File: config.mk
export PLATFORM = asap7
export DESIGN_NAME = temp_frame_decoder_flat
export DESIGN_NICKNAME = d
export VERILOG_FILES = /design/src/rtl/temp_frame_if.sv /design/src/rtl/temp_frame_decoder.sv /design/src/flat_wrapper.sv
export SDC_FILE = /design/constraint.sdc
export NUM_CORES = 1
export LEC_CHECK = 0
export ABC_AREA = 0
export BUFFER_PORTS_ARGS = -buffer_cell BUFx2_ASAP7_75t_R
export CAP_MARGIN = 25
export CORE_MARGIN = 1
export CORE_UTILIZATION = 52
export CORNER = TC
export DETAILED_ROUTE_END_ITERATION = 12
export PLACE_DENSITY = 0.85
export REMOVE_ABC_BUFFERS = 1
export SETUP_SLACK_MARGIN = 5.0
export SLEW_MARGIN = 10
export SYNTH_ARGS = -nofsm -noshare
export SYNTH_HDL_FRONTEND = slang
export SYNTH_SLANG_ARGS = --single-unit
File: constraint.sdc
# times in ps, capacitances in fF
create_clock -name clk -period 290 [get_ports clk]
set_input_delay 14.5 -clock clk [delete_from_list [all_inputs] [get_ports clk]]
set_output_delay 14.5 -clock clk [all_outputs]
set_load 3 [all_outputs]
File: src/rtl/temp_frame_if.sv
// temp_frame_if: byte input, FSM clear and verdict outputs of the temperature frame decoder.
interface temp_frame_if;
  logic [7:0]  rx_data;
  logic        rx_valid;
  logic        clr;
  logic [7:0]  verdict;
  logic        verdict_valid;
  logic [15:0] temp_tenths;
  logic        frame_err;
  logic        busy;
  modport master (output rx_data, rx_valid, clr,
                  input  verdict, verdict_valid, temp_tenths, frame_err, busy);
  modport slave  (input  rx_data, rx_valid, clr,
                  output verdict, verdict_valid, temp_tenths, frame_err, busy);
endinterface

File: src/rtl/temp_frame_decoder.sv
// temp_frame_decoder: parses HDR,T_HI,T_LO[,CHK] byte frames into a held verdict code (1 fever, 2 pass).
// Define TEMP_CHECKSUM_EN for the 4-byte frame with an additive checksum byte.
module temp_frame_decoder #(
  parameter int unsigned CLK_HZ       = 50_000_000,
  parameter int unsigned TIMEOUT_MS   = 10,
  parameter logic [15:0] FEVER_TENTHS = 16'd375,
  parameter logic [15:0] MIN_TENTHS   = 16'd300,
  parameter logic [15:0] MAX_TENTHS   = 16'd450,
  parameter logic [7:0]  HDR_BYTE     = 8'hAA
) (
  input logic        clk,
  input logic        reset,
  temp_frame_if.slave bus
);
  localparam int unsigned TC = CLK_HZ / 1000 * TIMEOUT_MS;
  localparam int CW = $clog2(TC + 1);
`ifdef TEMP_CHECKSUM_EN
  typedef enum logic [2:0] {IDLE, T_HI, T_LO, CHK, EVAL} state_t;
`else
  typedef enum logic [2:0] {IDLE, T_HI, T_LO, EVAL} state_t;
`endif
  state_t      state_q, state_d;
  logic [CW-1:0] cnt_q, cnt_d;
  logic [7:0]  hi_q, hi_d, lo_q, lo_d;
  logic [7:0]  verdict_q, verdict_d;
  logic        vv_q, vv_d, err_q, err_d;
  logic [15:0] temp_q, temp_d;
  logic [15:0] reading;
  logic        wait_st, timeout, sum_ok, in_range, eval_ok, eval_bad;
`ifdef TEMP_CHECKSUM_EN
  logic [7:0]  chk_q, chk_d;
`endif
  always_comb begin
    reading   = {hi_q, lo_q};
    wait_st   = state_q != IDLE && state_q != EVAL;
    timeout   = wait_st && !bus.rx_valid && cnt_q == CW'(TC - 1);
    cnt_d     = (wait_st && !bus.rx_valid && !timeout) ? cnt_q + 1'b1 : '0;
    hi_d      = (state_q == T_HI && bus.rx_valid) ? bus.rx_data : hi_q;
    lo_d      = (state_q == T_LO && bus.rx_valid) ? bus.rx_data : lo_q;
`ifdef TEMP_CHECKSUM_EN
    chk_d     = (state_q == CHK && bus.rx_valid) ? bus.rx_data : chk_q;
    sum_ok    = chk_q == 8'(HDR_BYTE + hi_q + lo_q);
`else
    sum_ok    = 1'b1;
`endif
    in_range  = reading >= MIN_TENTHS && reading <= MAX_TENTHS;
    eval_ok   = state_q == EVAL && sum_ok && in_range;
    eval_bad  = state_q == EVAL && !(sum_ok && in_range);
    // A verdict loaded in EVAL takes priority over a coincident clr
    verdict_d = eval_ok ? ((reading >= FEVER_TENTHS) ? 8'd1 : 8'd2) : bus.clr ? 8'd0 : verdict_q;
    temp_d    = eval_ok ? reading : temp_q;
    vv_d      = eval_ok;
    err_d     = eval_bad || timeout;
    state_d   = state_q;
    case (state_q)
      IDLE: state_d = (bus.rx_valid && bus.rx_data == HDR_BYTE) ? T_HI : IDLE;
      T_HI: state_d = bus.rx_valid ? T_LO : T_HI;
`ifdef TEMP_CHECKSUM_EN
      T_LO: state_d = bus.rx_valid ? CHK : T_LO;
      CHK:  state_d = bus.rx_valid ? EVAL : CHK;
`else
      T_LO: state_d = bus.rx_valid ? EVAL : T_LO;
`endif
      EVAL: state_d = IDLE;
      default: state_d = IDLE;
    endcase
    if (timeout) state_d = IDLE;
  end
  always_ff @(posedge clk or negedge reset) begin
    if (!reset) begin
      state_q   <= IDLE;
      cnt_q     <= '0;
      hi_q      <= '0;
      lo_q      <= '0;
      verdict_q <= '0;
      vv_q      <= 1'b0;
      err_q     <= 1'b0;
      temp_q    <= '0;
`ifdef TEMP_CHECKSUM_EN
      chk_q     <= '0;
`endif
    end else begin
      state_q   <= state_d;
      cnt_q     <= cnt_d;
      hi_q      <= hi_d;
      lo_q      <= lo_d;
      verdict_q <= verdict_d;
      vv_q      <= vv_d;
      err_q     <= err_d;
      temp_q    <= temp_d;
`ifdef TEMP_CHECKSUM_EN
      chk_q     <= chk_d;
`endif
    end
  end
  assign bus.verdict       = verdict_q;
  assign bus.verdict_valid = vv_q;
  assign bus.temp_tenths   = temp_q;
  assign bus.frame_err     = err_q;
  assign bus.busy          = state_q != IDLE;
endmodule

File: src/flat_wrapper.sv
// flat-port wrapper written by rule: the top's interface ports become plain ports
module temp_frame_decoder_flat 
#(
  parameter int unsigned CLK_HZ       = 50_000_000,
  parameter int unsigned TIMEOUT_MS   = 10,
  parameter logic [15:0] FEVER_TENTHS = 16'd375,
  parameter logic [15:0] MIN_TENTHS   = 16'd300,
  parameter logic [15:0] MAX_TENTHS   = 16'd450,
  parameter logic [7:0]  HDR_BYTE     = 8'hAA
)
  (clk, reset, bus_rx_data, bus_rx_valid, bus_clr, bus_verdict, bus_verdict_valid, bus_temp_tenths, bus_frame_err, bus_busy);
  temp_frame_if bus_i ();
  input logic clk;
  input logic reset;
  input wire logic [$bits(bus_i.rx_data)-1:0] bus_rx_data;
  input wire logic [$bits(bus_i.rx_valid)-1:0] bus_rx_valid;
  input wire logic [$bits(bus_i.clr)-1:0] bus_clr;
  output wire logic [$bits(bus_i.verdict)-1:0] bus_verdict;
  output wire logic [$bits(bus_i.verdict_valid)-1:0] bus_verdict_valid;
  output wire logic [$bits(bus_i.temp_tenths)-1:0] bus_temp_tenths;
  output wire logic [$bits(bus_i.frame_err)-1:0] bus_frame_err;
  output wire logic [$bits(bus_i.busy)-1:0] bus_busy;
  assign bus_i.rx_data = bus_rx_data;
  assign bus_i.rx_valid = bus_rx_valid;
  assign bus_i.clr = bus_clr;
  assign bus_verdict = bus_i.verdict;
  assign bus_verdict_valid = bus_i.verdict_valid;
  assign bus_temp_tenths = bus_i.temp_tenths;
  assign bus_frame_err = bus_i.frame_err;
  assign bus_busy = bus_i.busy;
  temp_frame_decoder #(.CLK_HZ(CLK_HZ), .TIMEOUT_MS(TIMEOUT_MS), .FEVER_TENTHS(FEVER_TENTHS), .MIN_TENTHS(MIN_TENTHS), .MAX_TENTHS(MAX_TENTHS), .HDR_BYTE(HDR_BYTE)) u_core (.clk(clk), .reset(reset), .bus(bus_i));
endmodule
# After elaboration in Yosys (flattened, before gate mapping)
# Cells that the tools add are included.
totals:
  ff_bits: 64
  in_bits: 12
  out_inout_bits: 27
  word_cells: 44
op_classes:
  add_sub_neg: 1
  n_lt_le_gt_ge: 3
  n_eq_ne: 6
  muxes: 9
  n_reduce_logical: 17
ops:
  columns: ["op", "n"]
  rows:
  - [">= comparator 16 x 9 -> 1 bit (second input constant)", 2]
  - ["adder 19 x 1 -> 19 bit (second input constant)", 1]
  - ["== test 19 bit (second input constant)", 1]
  - ["2-to-1 mux 19 bit", 1]
  - ["<= comparator 16 x 9 -> 1 bit (second input constant)", 1]
  - ["2-to-1 mux 8 bit", 2]
  - ["logical AND 1 bit", 10]
  - ["case mux 3 bit (3 select lines)", 1]
  - ["== test 8 bit (second input constant)", 1]
  - ["== test 3 x 2 -> 1 bit (second input constant)", 2]
  - ["2-to-1 mux 2 bit", 2]
  - ["== test 3 x 1 -> 1 bit (second input constant)", 1]
  - ["logical NOT 1 bit", 3]
  - ["logical NOT 3 bit", 1]
  - ["2-to-1 mux 3 bit", 1]
  - ["!= test 3 x 2 -> 1 bit (second input constant)", 1]
  - ["nonzero test 3 bit", 1]
  - ["2-to-1 mux 1 bit", 2]
  - ["nonzero test 2 bit", 1]
  - ["logical OR 1 bit", 1]

# Depth between registers and ports, before layout
# Gate-level depths: netlist of the first run.
logic_depth:
  depth_word: 7
  depth_mapped: 7

# Least setup slack after synthesis of the first run
# OpenSTA, ideal clock, no wires.
synth_path:
  path_kind: "flip-flop to flip-flop"
  from: "register u_core.cnt_q[0]"
  to: "register u_core.cnt_q[17]"
  t_arrival_ps: 297.0
  required_ps: 269.0
  slack_ps: -28.0
  stages_incl_launch_ff: 7
  n_path_buf: 1
  period_less_slack_ps: 318.0
  path_cell_list: "DFFASRHQNx1 -> OR5x1 -> BUFx3 -> OR3x1 -> OR5x1 -> XOR2x2 -> AND3x1"
synth_between:
  elab_chain_cells: 5
  elab_cells_between_ends: 6
synth_rtl:
  columns: ["item", "line_no", "source"]
  rows:
  - ["from (decl)", "temp_frame_decoder.sv:23", "logic [CW-1:0] cnt_q, cnt_d;"]
  - ["from (signal assigned)", "temp_frame_decoder.sv:84", "cnt_q <= cnt_d;"]
  - ["parallel branches: the longest is 4 deep, another holds adder 19 x 1 -> 19 bit", null, null]
  - ["2-to-1 mux 19 bit (*)", "temp_frame_decoder.sv:37", "cnt_d = (wait_st && !bus.rx_valid && !timeout) ? cnt_q + 1'b1 : '0;"]
  - ["named net u_core.cnt_d[17]", "temp_frame_decoder.sv:23", null]
# Mark *: on every way through the listed nets, which the timed path passes.
# A chain may end at the register's enable or synchronous reset.

# Final worst setup path of the first run
layout_path:
  from: "register u_core.cnt_q[0]"
  to: "register u_core.cnt_q[18]"
# The elaborated chain is that of the path after synthesis.

==> flow_summary.toml, run 1 <==
[detailed_routing]
antenna_left = 0
drt-m2-wl_microns = 232
wl_m4_microns = 78
route.m3.wl_microns = 350
dr_total_vias = 2729
wl_per_cell_microns = 1.474
via_per_inst = 5.907
drtIter0Drc = 74
dr.pass1.iters = 4
wl_microns = 681
drcViolationCount = 0

[critical_path]
cp-start-kind = "flop"
critical_path_class = "flop to flop"
cp-end-kind = "flop"
worst_ep_required_time_ps = 336
ff2ff_setup_slack_ps = 2
cp.arrival_ps = 333
crit_fanout = 3

[grt]
grt-ovfl-total = 0
grt_max_degree = 31
grt_pass1_wl_mm = 1.134
grt_use_total_pct = 7.756
grt_pass1_vias = 2616

[synthesis]
syn_area_per_cell_sq_um = 0.1494
synthCells = 261
syn_area_sq_um = 39.00
synth_cell_types = 25
synth-seq-cells = 57
ys_warn_count = 1
synth-seq-area-share_pct = 55.40

[placement]
globalplace.congestion = 0.5443
dpl.hpwl_microns = 478.5
io_buffers = 32
placed_cells = 418

[clocking]
insertion_delay_ps = 63
cts_resized = 0
clockBufferDepth = 2
clk_pin_slew_worst_paths_ps = 34
cts_buffers = 9
clock-sinks = 57
cts_tree = "built"
htree_levels = 3
clock-root-buffer = "BUFx2"

[final_layout]
final-seq-area_sq_um = 21.61
layout-drive-gt1-share_pct = 32.75
nets = 407
post-route-util_pct = 69.43
n_antenna_cell = 0
final_cells = 462
multi_input_area_sq_um = 14.74
nFillCells = 353
areaGrowthSynthToFinish_pct = 27.92

[floorplanning]
initial_utilization_pct = 54.27
io-pin-count = 39
die_area_sq_um = 113.6
core_region_area_sq_um = 71.86
die_w_microns = 10.66
die_h_microns = 10.66
num_rows = 31

[timing]
fin_crit_sh_pct = 99.17
finalMaxSlewViolations = 0
setup_viol_count_final = 0
relSlewSlack_pct = 61.72
skew_ps = 7.055
worstMarginPinSlew_ps = 122.5
timing.fmax_mhz = 3477
rsz0062_at_grt = "true"
period_minus_slack_ps = 287.6
final-hold-violation-count = 0
tns_ps = 0

[flow_run]
max-cap-violations = 0

[power]
cellLeakagePower_uw = 0.03642
powerDensity_nw_per_um2 = 12480
max-vdd-ir-drop_v = 0.003106

[outcome]
status = "complete, no violations"

[worst_hold_path]
hold_class = "primary input to flop"
==> worst max-delay path, stage by stage, from the launching register on <==
cell	delay [ps]
DFFASRHQNx1	64
OR5x1	57
OR3x1	35
OR5x1	51
BUFx3	25
OAI21x1	11
AND3x2	30
==> stage by stage <==
step / hold slack [ps] / setup WS, ps / power [uW] / cell area, sq um
after detailed placement: 40.97 / 1.260 / 455.5 / 46.25
final: 2.429 / 2.398 / 622.6 / 49.89
after global placement: 40.88 / 3.011 / 451.6 / 46.25
after CTS: 2.491 / 2.255 / 621.1 / 49.73
after floorplan: -6.663 / -38.16 / 413.8 / 40.42
after global routing: 0.2242 / -3.624 / 642.8 / 49.89
==> metal layers <==
metal,track usage (%),vias to the layer above,share of wire [%]
M7,0,-,0
M6,0,0,0
M5,2.026,0,2.9
M4,3.137,28,11
M3,16.36,164,51
M2,16.40,1478,34
M1,-,1059,-
==> cells by family (layout without fill, tap and decap cells) <==
| logic type | count (synthesis) | in the layout | synth area share [%] |
|---|---|---|---|
| other | 2 | 63 | 0.2243 |
| buffers and inverters | 46 | 124 | 6.579 |
| DFF | 57 | 57 | 55.40 |
| AOI/OAI and AO/OA | 35 | 35 | 8.636 |
| xor gates and xnor gates | 3 | 3 | 1.234 |
| and+or+nand+nor | 118 | 118 | 27.93 |
==> where the power goes <==
group / total [uW] / internal, uW / switching, uW
registers: 269 / 220 / 49.0
logic: 189 / 95.9 / 92.7
clock network: 165 / 76.6 / 88.0
==> final timing paths <==
kind | startpoint | endpoint | cells past startpoint
worst max-delay path | u_core.cnt_q[0]$_DFF_PN0_ | u_core.cnt_q[18]$_DFF_PN0_ | 6
worst min-delay path | bus_rx_data[0] | u_core.lo_q[0]$_DFFE_PN0P_ | 4
worst max register to register | u_core.cnt_q[0]$_DFF_PN0_ | u_core.cnt_q[18]$_DFF_PN0_ | 6
worst min register to register | u_core.bus.temp_tenths[14]$_DFFE_PN0P_ | u_core.bus.temp_tenths[14]$_DFFE_PN0P_ | 1
max in group asynchronous | reset | u_core.bus.temp_tenths[4]$_DFFE_PN0P_ | 5
min in group asynchronous | reset | u_core.cnt_q[13]$_DFF_PN0_ | 5
==> timing repair <==
action                                  4_1_cts  5_1_grt
pin swaps                                     2        4
hold buffers                                 23        1
endpoints found under the setup margin        2        4
endpoints found under the hold margin        51        1
setup buffers                                 3        1
==> state kept, by name (all words and copies together) (netlist names) <==
signal,cells
u_core.cnt_q,19
u_core.hi_q,8
u_core.lo_q,8
u_core.bus.temp_tenths,16
u_core.state_q,2
u_core.bus.verdict_valid,1
u_core.bus.frame_err,1
u_core.bus.verdict,2
==> Yosys cell counts, drive strengths merged <==
master / n / area share (%)
NOR2: 26 / 5.8
DFFASRHQN: 57 / 55
AO21: 19 / 4.3
OAI21: 3 / 0.90
TIEHI: 1 / 0.11
AND4: 10 / 2.6
OR4: 8 / 2.1
OR5: 2 / 0.60
OR2: 7 / 1.6
XOR2: 2 / 0.82
AND2: 3 / 0.82
INV: 30 / 3.4
TIELO: 1 / 0.11
NAND2: 27 / 6.1
OA211: 2 / 0.60
OR3: 12 / 2.7
AND3: 22 / 5.3
OA21: 11 / 2.9
XNOR2: 1 / 0.41
BUF: 16 / 3.2
AND5: 1 / 0.30
==> area by class of cell <==
class                   instances  share of cell area [%]
well taps                      62                   3.624
flip-flops and latches         57                   43.31
clock buffers                  13                   2.572
repair buffers                 78                   12.27
multi-input cells             156                   29.54
tie cells                      63                   5.523
clock inverters                 3                  0.5260
inverters                      30                   2.630
==> placed cells by master (no fill, tap or decap), types with 12 or more instances in the layout <==
cell type | Yosys | final
BUFx2 | 14 | 66
DFFASRHQNx1 | 57 | 57
TIEHIx1 | 1 | 57
INVx1 | 30 | 30
NAND2x1 | 27 | 27
NOR2x1 | 26 | 26
BUFx3 | 1 | 20
AO21x1 | 19 | 19
OR3x1 | 12 | 12
Power figures use the tool's default switching activity.
==> inputs of run 2 (changes only) <==
--- a/config.mk
+++ b/config.mk
@@ -9,10 +9,10 @@
 export BUFFER_PORTS_ARGS = -buffer_cell BUFx2_ASAP7_75t_R
 export CAP_MARGIN = 25
 export CORE_MARGIN = 1
-export CORE_UTILIZATION = 52
+export CORE_UTILIZATION = 40
 export CORNER = TC
 export DETAILED_ROUTE_END_ITERATION = 12
-export PLACE_DENSITY = 0.85
+export PLACE_DENSITY = 0.71
 export REMOVE_ABC_BUFFERS = 1
 export SETUP_SLACK_MARGIN = 5.0
 export SLEW_MARGIN = 10
==> run 2 against run 1 <==
The flow now finishes with violations (setup timing). Routed wire length shrank 2.1%. Highest routed layer unchanged. Combinational power shrank 4%. Setup slack lost 3.9 ps.
==> flow_summary.toml, run 2 (synthesized netlist as in run 1, its figures left out) <==
[outcome]
status = "complete, but fails checks"
violations = "setup timing"

[detailed_routing]
via_per_inst = 5.749
wl_microns = 667
antenna_left = 0
dr.pass1.iters = 2
drcViolationCount = 0
wl_per_cell_microns = 1.431
drtIter0Drc = 106
dr_total_vias = 2679

[final_layout]
final_cell_mix = "BUFx2 (60), DFFASRHQNx1 (57), TIEHIx1 (57)"
layout-drive-gt1-share_pct = 31.73
n_antenna_cell = 0
nets = 402
largest_register_ffs = 19
final_area_sq_um = 49.85
areaGrowthSynthToFinish_pct = 27.81
top_register = "u_core.cnt_q"
post-route-util_pct = 52.18
layout_commonest_cell = "BUFx2"

[power]
power.switching_uw = 220.0
cellLeakagePower_uw = 0.03630
max-vdd-ir-drop_v = 0.003963
power_uw = 626.7
seqPwrFrac_pct = 43.3
p_sw_share_pct = 35.10
clkPwrFrac_pct = 27.6
powerDensity_nw_per_um2 = 12570
p_int_uw = 406.7
p_comb_share_pct = 29.1

[grt]
grt_pass1_vias = 2471
grt_pass1_wl_mm = 1.101
grt-ovfl-total = 0
grt_use_total_pct = 6.002
grt_max_degree = 58

[critical_path]
r2r_cells = 6
crit_fanout = 3
worst_ep_required_time_ps = 335
critical_path_class = "flop to flop"
cp-start-kind = "flop"
cp.arrival_ps = 336
cp-end-kind = "flop"

[placement]
io_buffers = 32
place_area_sq_um = 46.22
globalplace.congestion = 0.5301
dpl.hpwl_microns = 462.4

[worst_hold_path]
hold_class = "primary input to asynchronous set/reset pin"

[timing]
setup_viol_count_final = 1
worstMarginPinSlew_ps = 245.8
finalMaxSlewViolations = 0
skew_ps = 5.519
setup_ws_ps = -1.481
timing.fmax_mhz = 3431
period_minus_slack_ps = 291.5
relSlewSlack_pct = 23.18
fin_crit_sh_pct = 100.5
final-hold-violation-count = 0
rsz0062_at_grt = "true"

[floorplanning]
die_h_microns = 11.87
num_rows = 36
io-pin-count = 39
die_w_microns = 11.87
core_region_area_sq_um = 95.53
initial_utilization_pct = 40.83
die_area_sq_um = 141.0

[clocking]
insertion_delay_ps = 60
htree_levels = 3
cts_resized = 0
cts_buffers = 9
cts_tree = "built"
clock-root-buffer = "BUFx2"
clock-sinks = 57
clk_pin_slew_worst_paths_ps = 29
clockBufferDepth = 2

[flow_run]
max-cap-violations = 0
-- run 2: timing repair --
item,CTS,global route
hold endpoints to repair,24,0
hold buffers,19,0
setup buffers,4,3
pin swaps,6,5
setup endpoints to repair,4,4
-- run 2: cell type report --
type                            count  area (sq um)
Timing Repair Buffer               73         5.701
Clock buffer                       14         1.560
Clock inverter                      1       0.07290
Multi-Input combinational cell    156         14.74
Tap cell                           72         2.100
Fill cell                         508         45.68
Tie cell                           63         2.756
Inverter                           30         1.312
Sequential cell                    57         21.61
-- run 2: worst paths after layout --
kind / from / endpoint / slack (ps)
max: u_core.cnt_q[0]$_DFF_PN0_ / u_core.cnt_q[18]$_DFF_PN0_ / -1
min: reset / u_core.bus.temp_tenths[9]$_DFFE_PN0P_ / 2
max reg2reg: u_core.cnt_q[0]$_DFF_PN0_ / u_core.cnt_q[18]$_DFF_PN0_ / -1
min reg2reg: u_core.bus.temp_tenths[11]$_DFFE_PN0P_ / u_core.bus.temp_tenths[11]$_DFFE_PN0P_ / 58
max in group asynchronous: reset / u_core.cnt_q[4]$_DFF_PN0_ / 237
min in group clk: bus_rx_data[0] / u_core.hi_q[0]$_DFFE_PN0P_ / 5
-- run 2: critical path, stage by stage, from the launching register on --
cell and delay, ps:
DFFASRHQNx1 66, OR5x1 55, OR3x1 35, OR5x1 55, BUFx3 25, OAI21x1 11
AND3x2 30
-- run 2: per-stage QoR --
step                setup WS (ps)  TNS (ps)  std cells  hold WS (ps)
finish                     -1.481    -1.481        466         1.608
CTS                        -1.146    -1.146        463         3.757
global placement            3.876         0        425         40.72
global route               -7.244    -11.83        466         2.004
floorplan                  -38.16    -392.3        306        -6.663
detailed placement         -1.153    -1.153        425         41.32
-- run 2: power by group through the flow --
stage	clock network [uW]	logic (uW)	registers [uW]
after floorplan	0	142	272
after global placement	0	174	276
after detailed placement	0	176	276
after CTS	175	181	271
after global routing	183	192	275
final	173	182	271
-- run 2: routing by layer --
layer	wire, microns	vias up	share of wire, %	GRT usage (%)
M4	51	28	7.6	1.861
M1	-	1048	-	-
M5	24	0	3.6	2.319
M7	0	-	0	0
M3	314	116	47	10.89
M6	0	0	0	0
M2	276	1487	41	14.67
==> inputs of run 3 (changes only) <==
--- a/config.mk
+++ b/config.mk
@@ -12,7 +12,7 @@
 export CORE_UTILIZATION = 40
 export CORNER = TC
 export DETAILED_ROUTE_END_ITERATION = 12
-export PLACE_DENSITY = 0.71
+export PLACE_DENSITY = 0.69
 export REMOVE_ABC_BUFFERS = 1
 export SETUP_SLACK_MARGIN = 5.0
 export SLEW_MARGIN = 10
==> run 3 against run 2 <==
The run ends with hold timing unresolved. Critical path depth is the same. Final cell count is 0.21% higher. Setup slack gained 8.1 ps. Non-clock buffer count unchanged. Count of clock-buffer cells in the layout is 1 lower. Power fell by 0.28%. Routed wire length decreased by 1.3%. Largest cell class unchanged. Highest routed layer unchanged.
==> flow_summary.toml, run 3 (synthesized netlist as in run 1, its figures left out) <==
[timing]
timing.fmax_mhz = 3528
fin_crit_sh_pct = 97.73
period_minus_slack_ps = 283.4
tns_ps = 0
worstMarginPinSlew_ps = 243.5
rsz0062_at_grt = "true"
finalMaxSlewViolations = 0
setup_viol_count_final = 0
final-hold-violation-count = 2
setup_ws_ps = 6.587
relSlewSlack_pct = 23.91
whs_ps = -1.521
skew_ps = 5.909

[critical_path]
worst_ep_required_time_ps = 333
cp-start-kind = "flop"
r2r_start = "u_core.cnt_q[0]$_DFF_PN0_"
cp-end-kind = "flop"
r2r_cells = 6
startpoint = "u_core.cnt_q[0]$_DFF_PN0_"
cp.arrival_ps = 327
crit_fanout = 3
critical_path_class = "flop to flop"

[floorplanning]
core_region_area_sq_um = 95.53
initial_utilization_pct = 40.83
io-pin-count = 39
die_h_microns = 11.87
die_area_sq_um = 141.0
num_rows = 36
die_w_microns = 11.87

[final_layout]
final_area_sq_um = 49.78
areaGrowthSynthToFinish_pct = 27.62
largest_register_ffs = 19
n_antenna_cell = 0
nets = 402
top_register = "u_core.cnt_q"
final_cell_mix = "BUFx2 (61), DFFASRHQNx1 (57), TIEHIx1 (57)"
layout-drive-gt1-share_pct = 31.90
layout_commonest_cell = "BUFx2"
nFillCells = 526

[power]
powerDensity_nw_per_um2 = 12560
max-vdd-ir-drop_v = 0.003662
cellLeakagePower_uw = 0.03593

[detailed_routing]
dr_total_vias = 2644
drtIter0Drc = 54
drt-m2-wl_microns = 254
via_per_inst = 5.662
wl_m4_microns = 54
wl_microns = 658
route.m3.wl_microns = 318
dr.pass1.iters = 3
drcViolationCount = 0
wl_per_cell_microns = 1.409
antenna_left = 0

[flow_run]
max-cap-violations = 0

[clocking]
clock-sinks = 57
cts_resized = 0
clockBufferDepth = 2
clk_pin_slew_worst_paths_ps = 31
htree_levels = 3
insertion_delay_ps = 61
clock-root-buffer = "BUFx2"
cts_buffers = 9
cts_tree = "built"

[placement]
io_buffers = 32
dpl.hpwl_microns = 467.1
pre_cts_ws_ps = -0.4928
place_area_sq_um = 46.31
globalplace.congestion = 0.5214

[grt]
grt-ovfl-total = 0
grt_pass1_wl_mm = 1.111
grt_use_total_pct = 6.098
grt_max_degree = 58
grt_pass1_vias = 2587

[worst_hold_path]
hold_class = "primary input to asynchronous set/reset pin"

[outcome]
status = "complete, but fails checks"
violations = "hold timing"
[run 3: changes by cell type in the layout (fill, tap and decap cells not counted), sizes merged]
cell  change
BUF       -1
INV       +2
[run 3: metal layers]
metal	vias up	GRT usage [%]	share of wire (%)
M7	-	0	0
M6	0	0	0
M5	0	2.590	4.7
M4	34	1.861	8.2
M3	125	12.03	48
M2	1436	13.57	39
M1	1049	-	-
[run 3: final timing paths]
check / to / slack, ps
setup reg to reg: u_core.cnt_q[18]$_DFF_PN0_ / 7
min in group clk: u_core.hi_q[0]$_DFFE_PN0P_ / 4
max in group asynchronous: u_core.cnt_q[2]$_DFF_PN0_ / 240
hold / removal: u_core.bus.temp_tenths[13]$_DFFE_PN0P_ / -2
setup / recovery: u_core.cnt_q[18]$_DFF_PN0_ / 7
hold reg to reg: u_core.bus.temp_tenths[13]$_DFFE_PN0P_ / 58
[run 3: area by class of cell]
class,count,area [sq um],share of cell area [%]
tap,72,2.100,4.218
timing repair buffer,73,5.701,11.45
clock buffer,13,1.312,2.636
clock inverter,3,0.2479,0.4979
sequential,57,21.61,43.41
inverter,30,1.312,2.636
multi-input combinational,156,14.74,29.61
tie,63,2.756,5.536
[run 3: power breakdown]
part | switching [uW] | internal (uW) | total [uW] | leakage (uW)
Clock | 85.8 | 79.0 | 165 | 0.00182
Combinational | 93.4 | 99.2 | 193 | 0.0255
Sequential | 47.0 | 221 | 268 | 0.00857
[run 3: worst max-delay path: stages, from the launching register on]
cell         delay (ps)
DFFASRHQNx1          64
OR5x1                53
OR3x1                35
OR5x1                49
BUFx3                25
OAI21x1              12
AND3x2               30
[run 3: per-stage QoR]
stage | total power (uW) | utilization, % | cells
finish | 625.0 | 52.11 | 467
global route | 648.9 | 52.11 | 467
CTS | 620.9 | 51.83 | 464
detailed placement | 454.6 | 48.47 | 426
global placement | 452.5 | 48.47 | 426
floorplan | 413.8 | - | 306
[run 3: repair_timing]
action,4_1_cts,5_1_grt
setup endpoints to repair,3,5
pin swaps,3,5
setup buffers,3,3
hold endpoints to repair,24,0
hold buffers,19,0
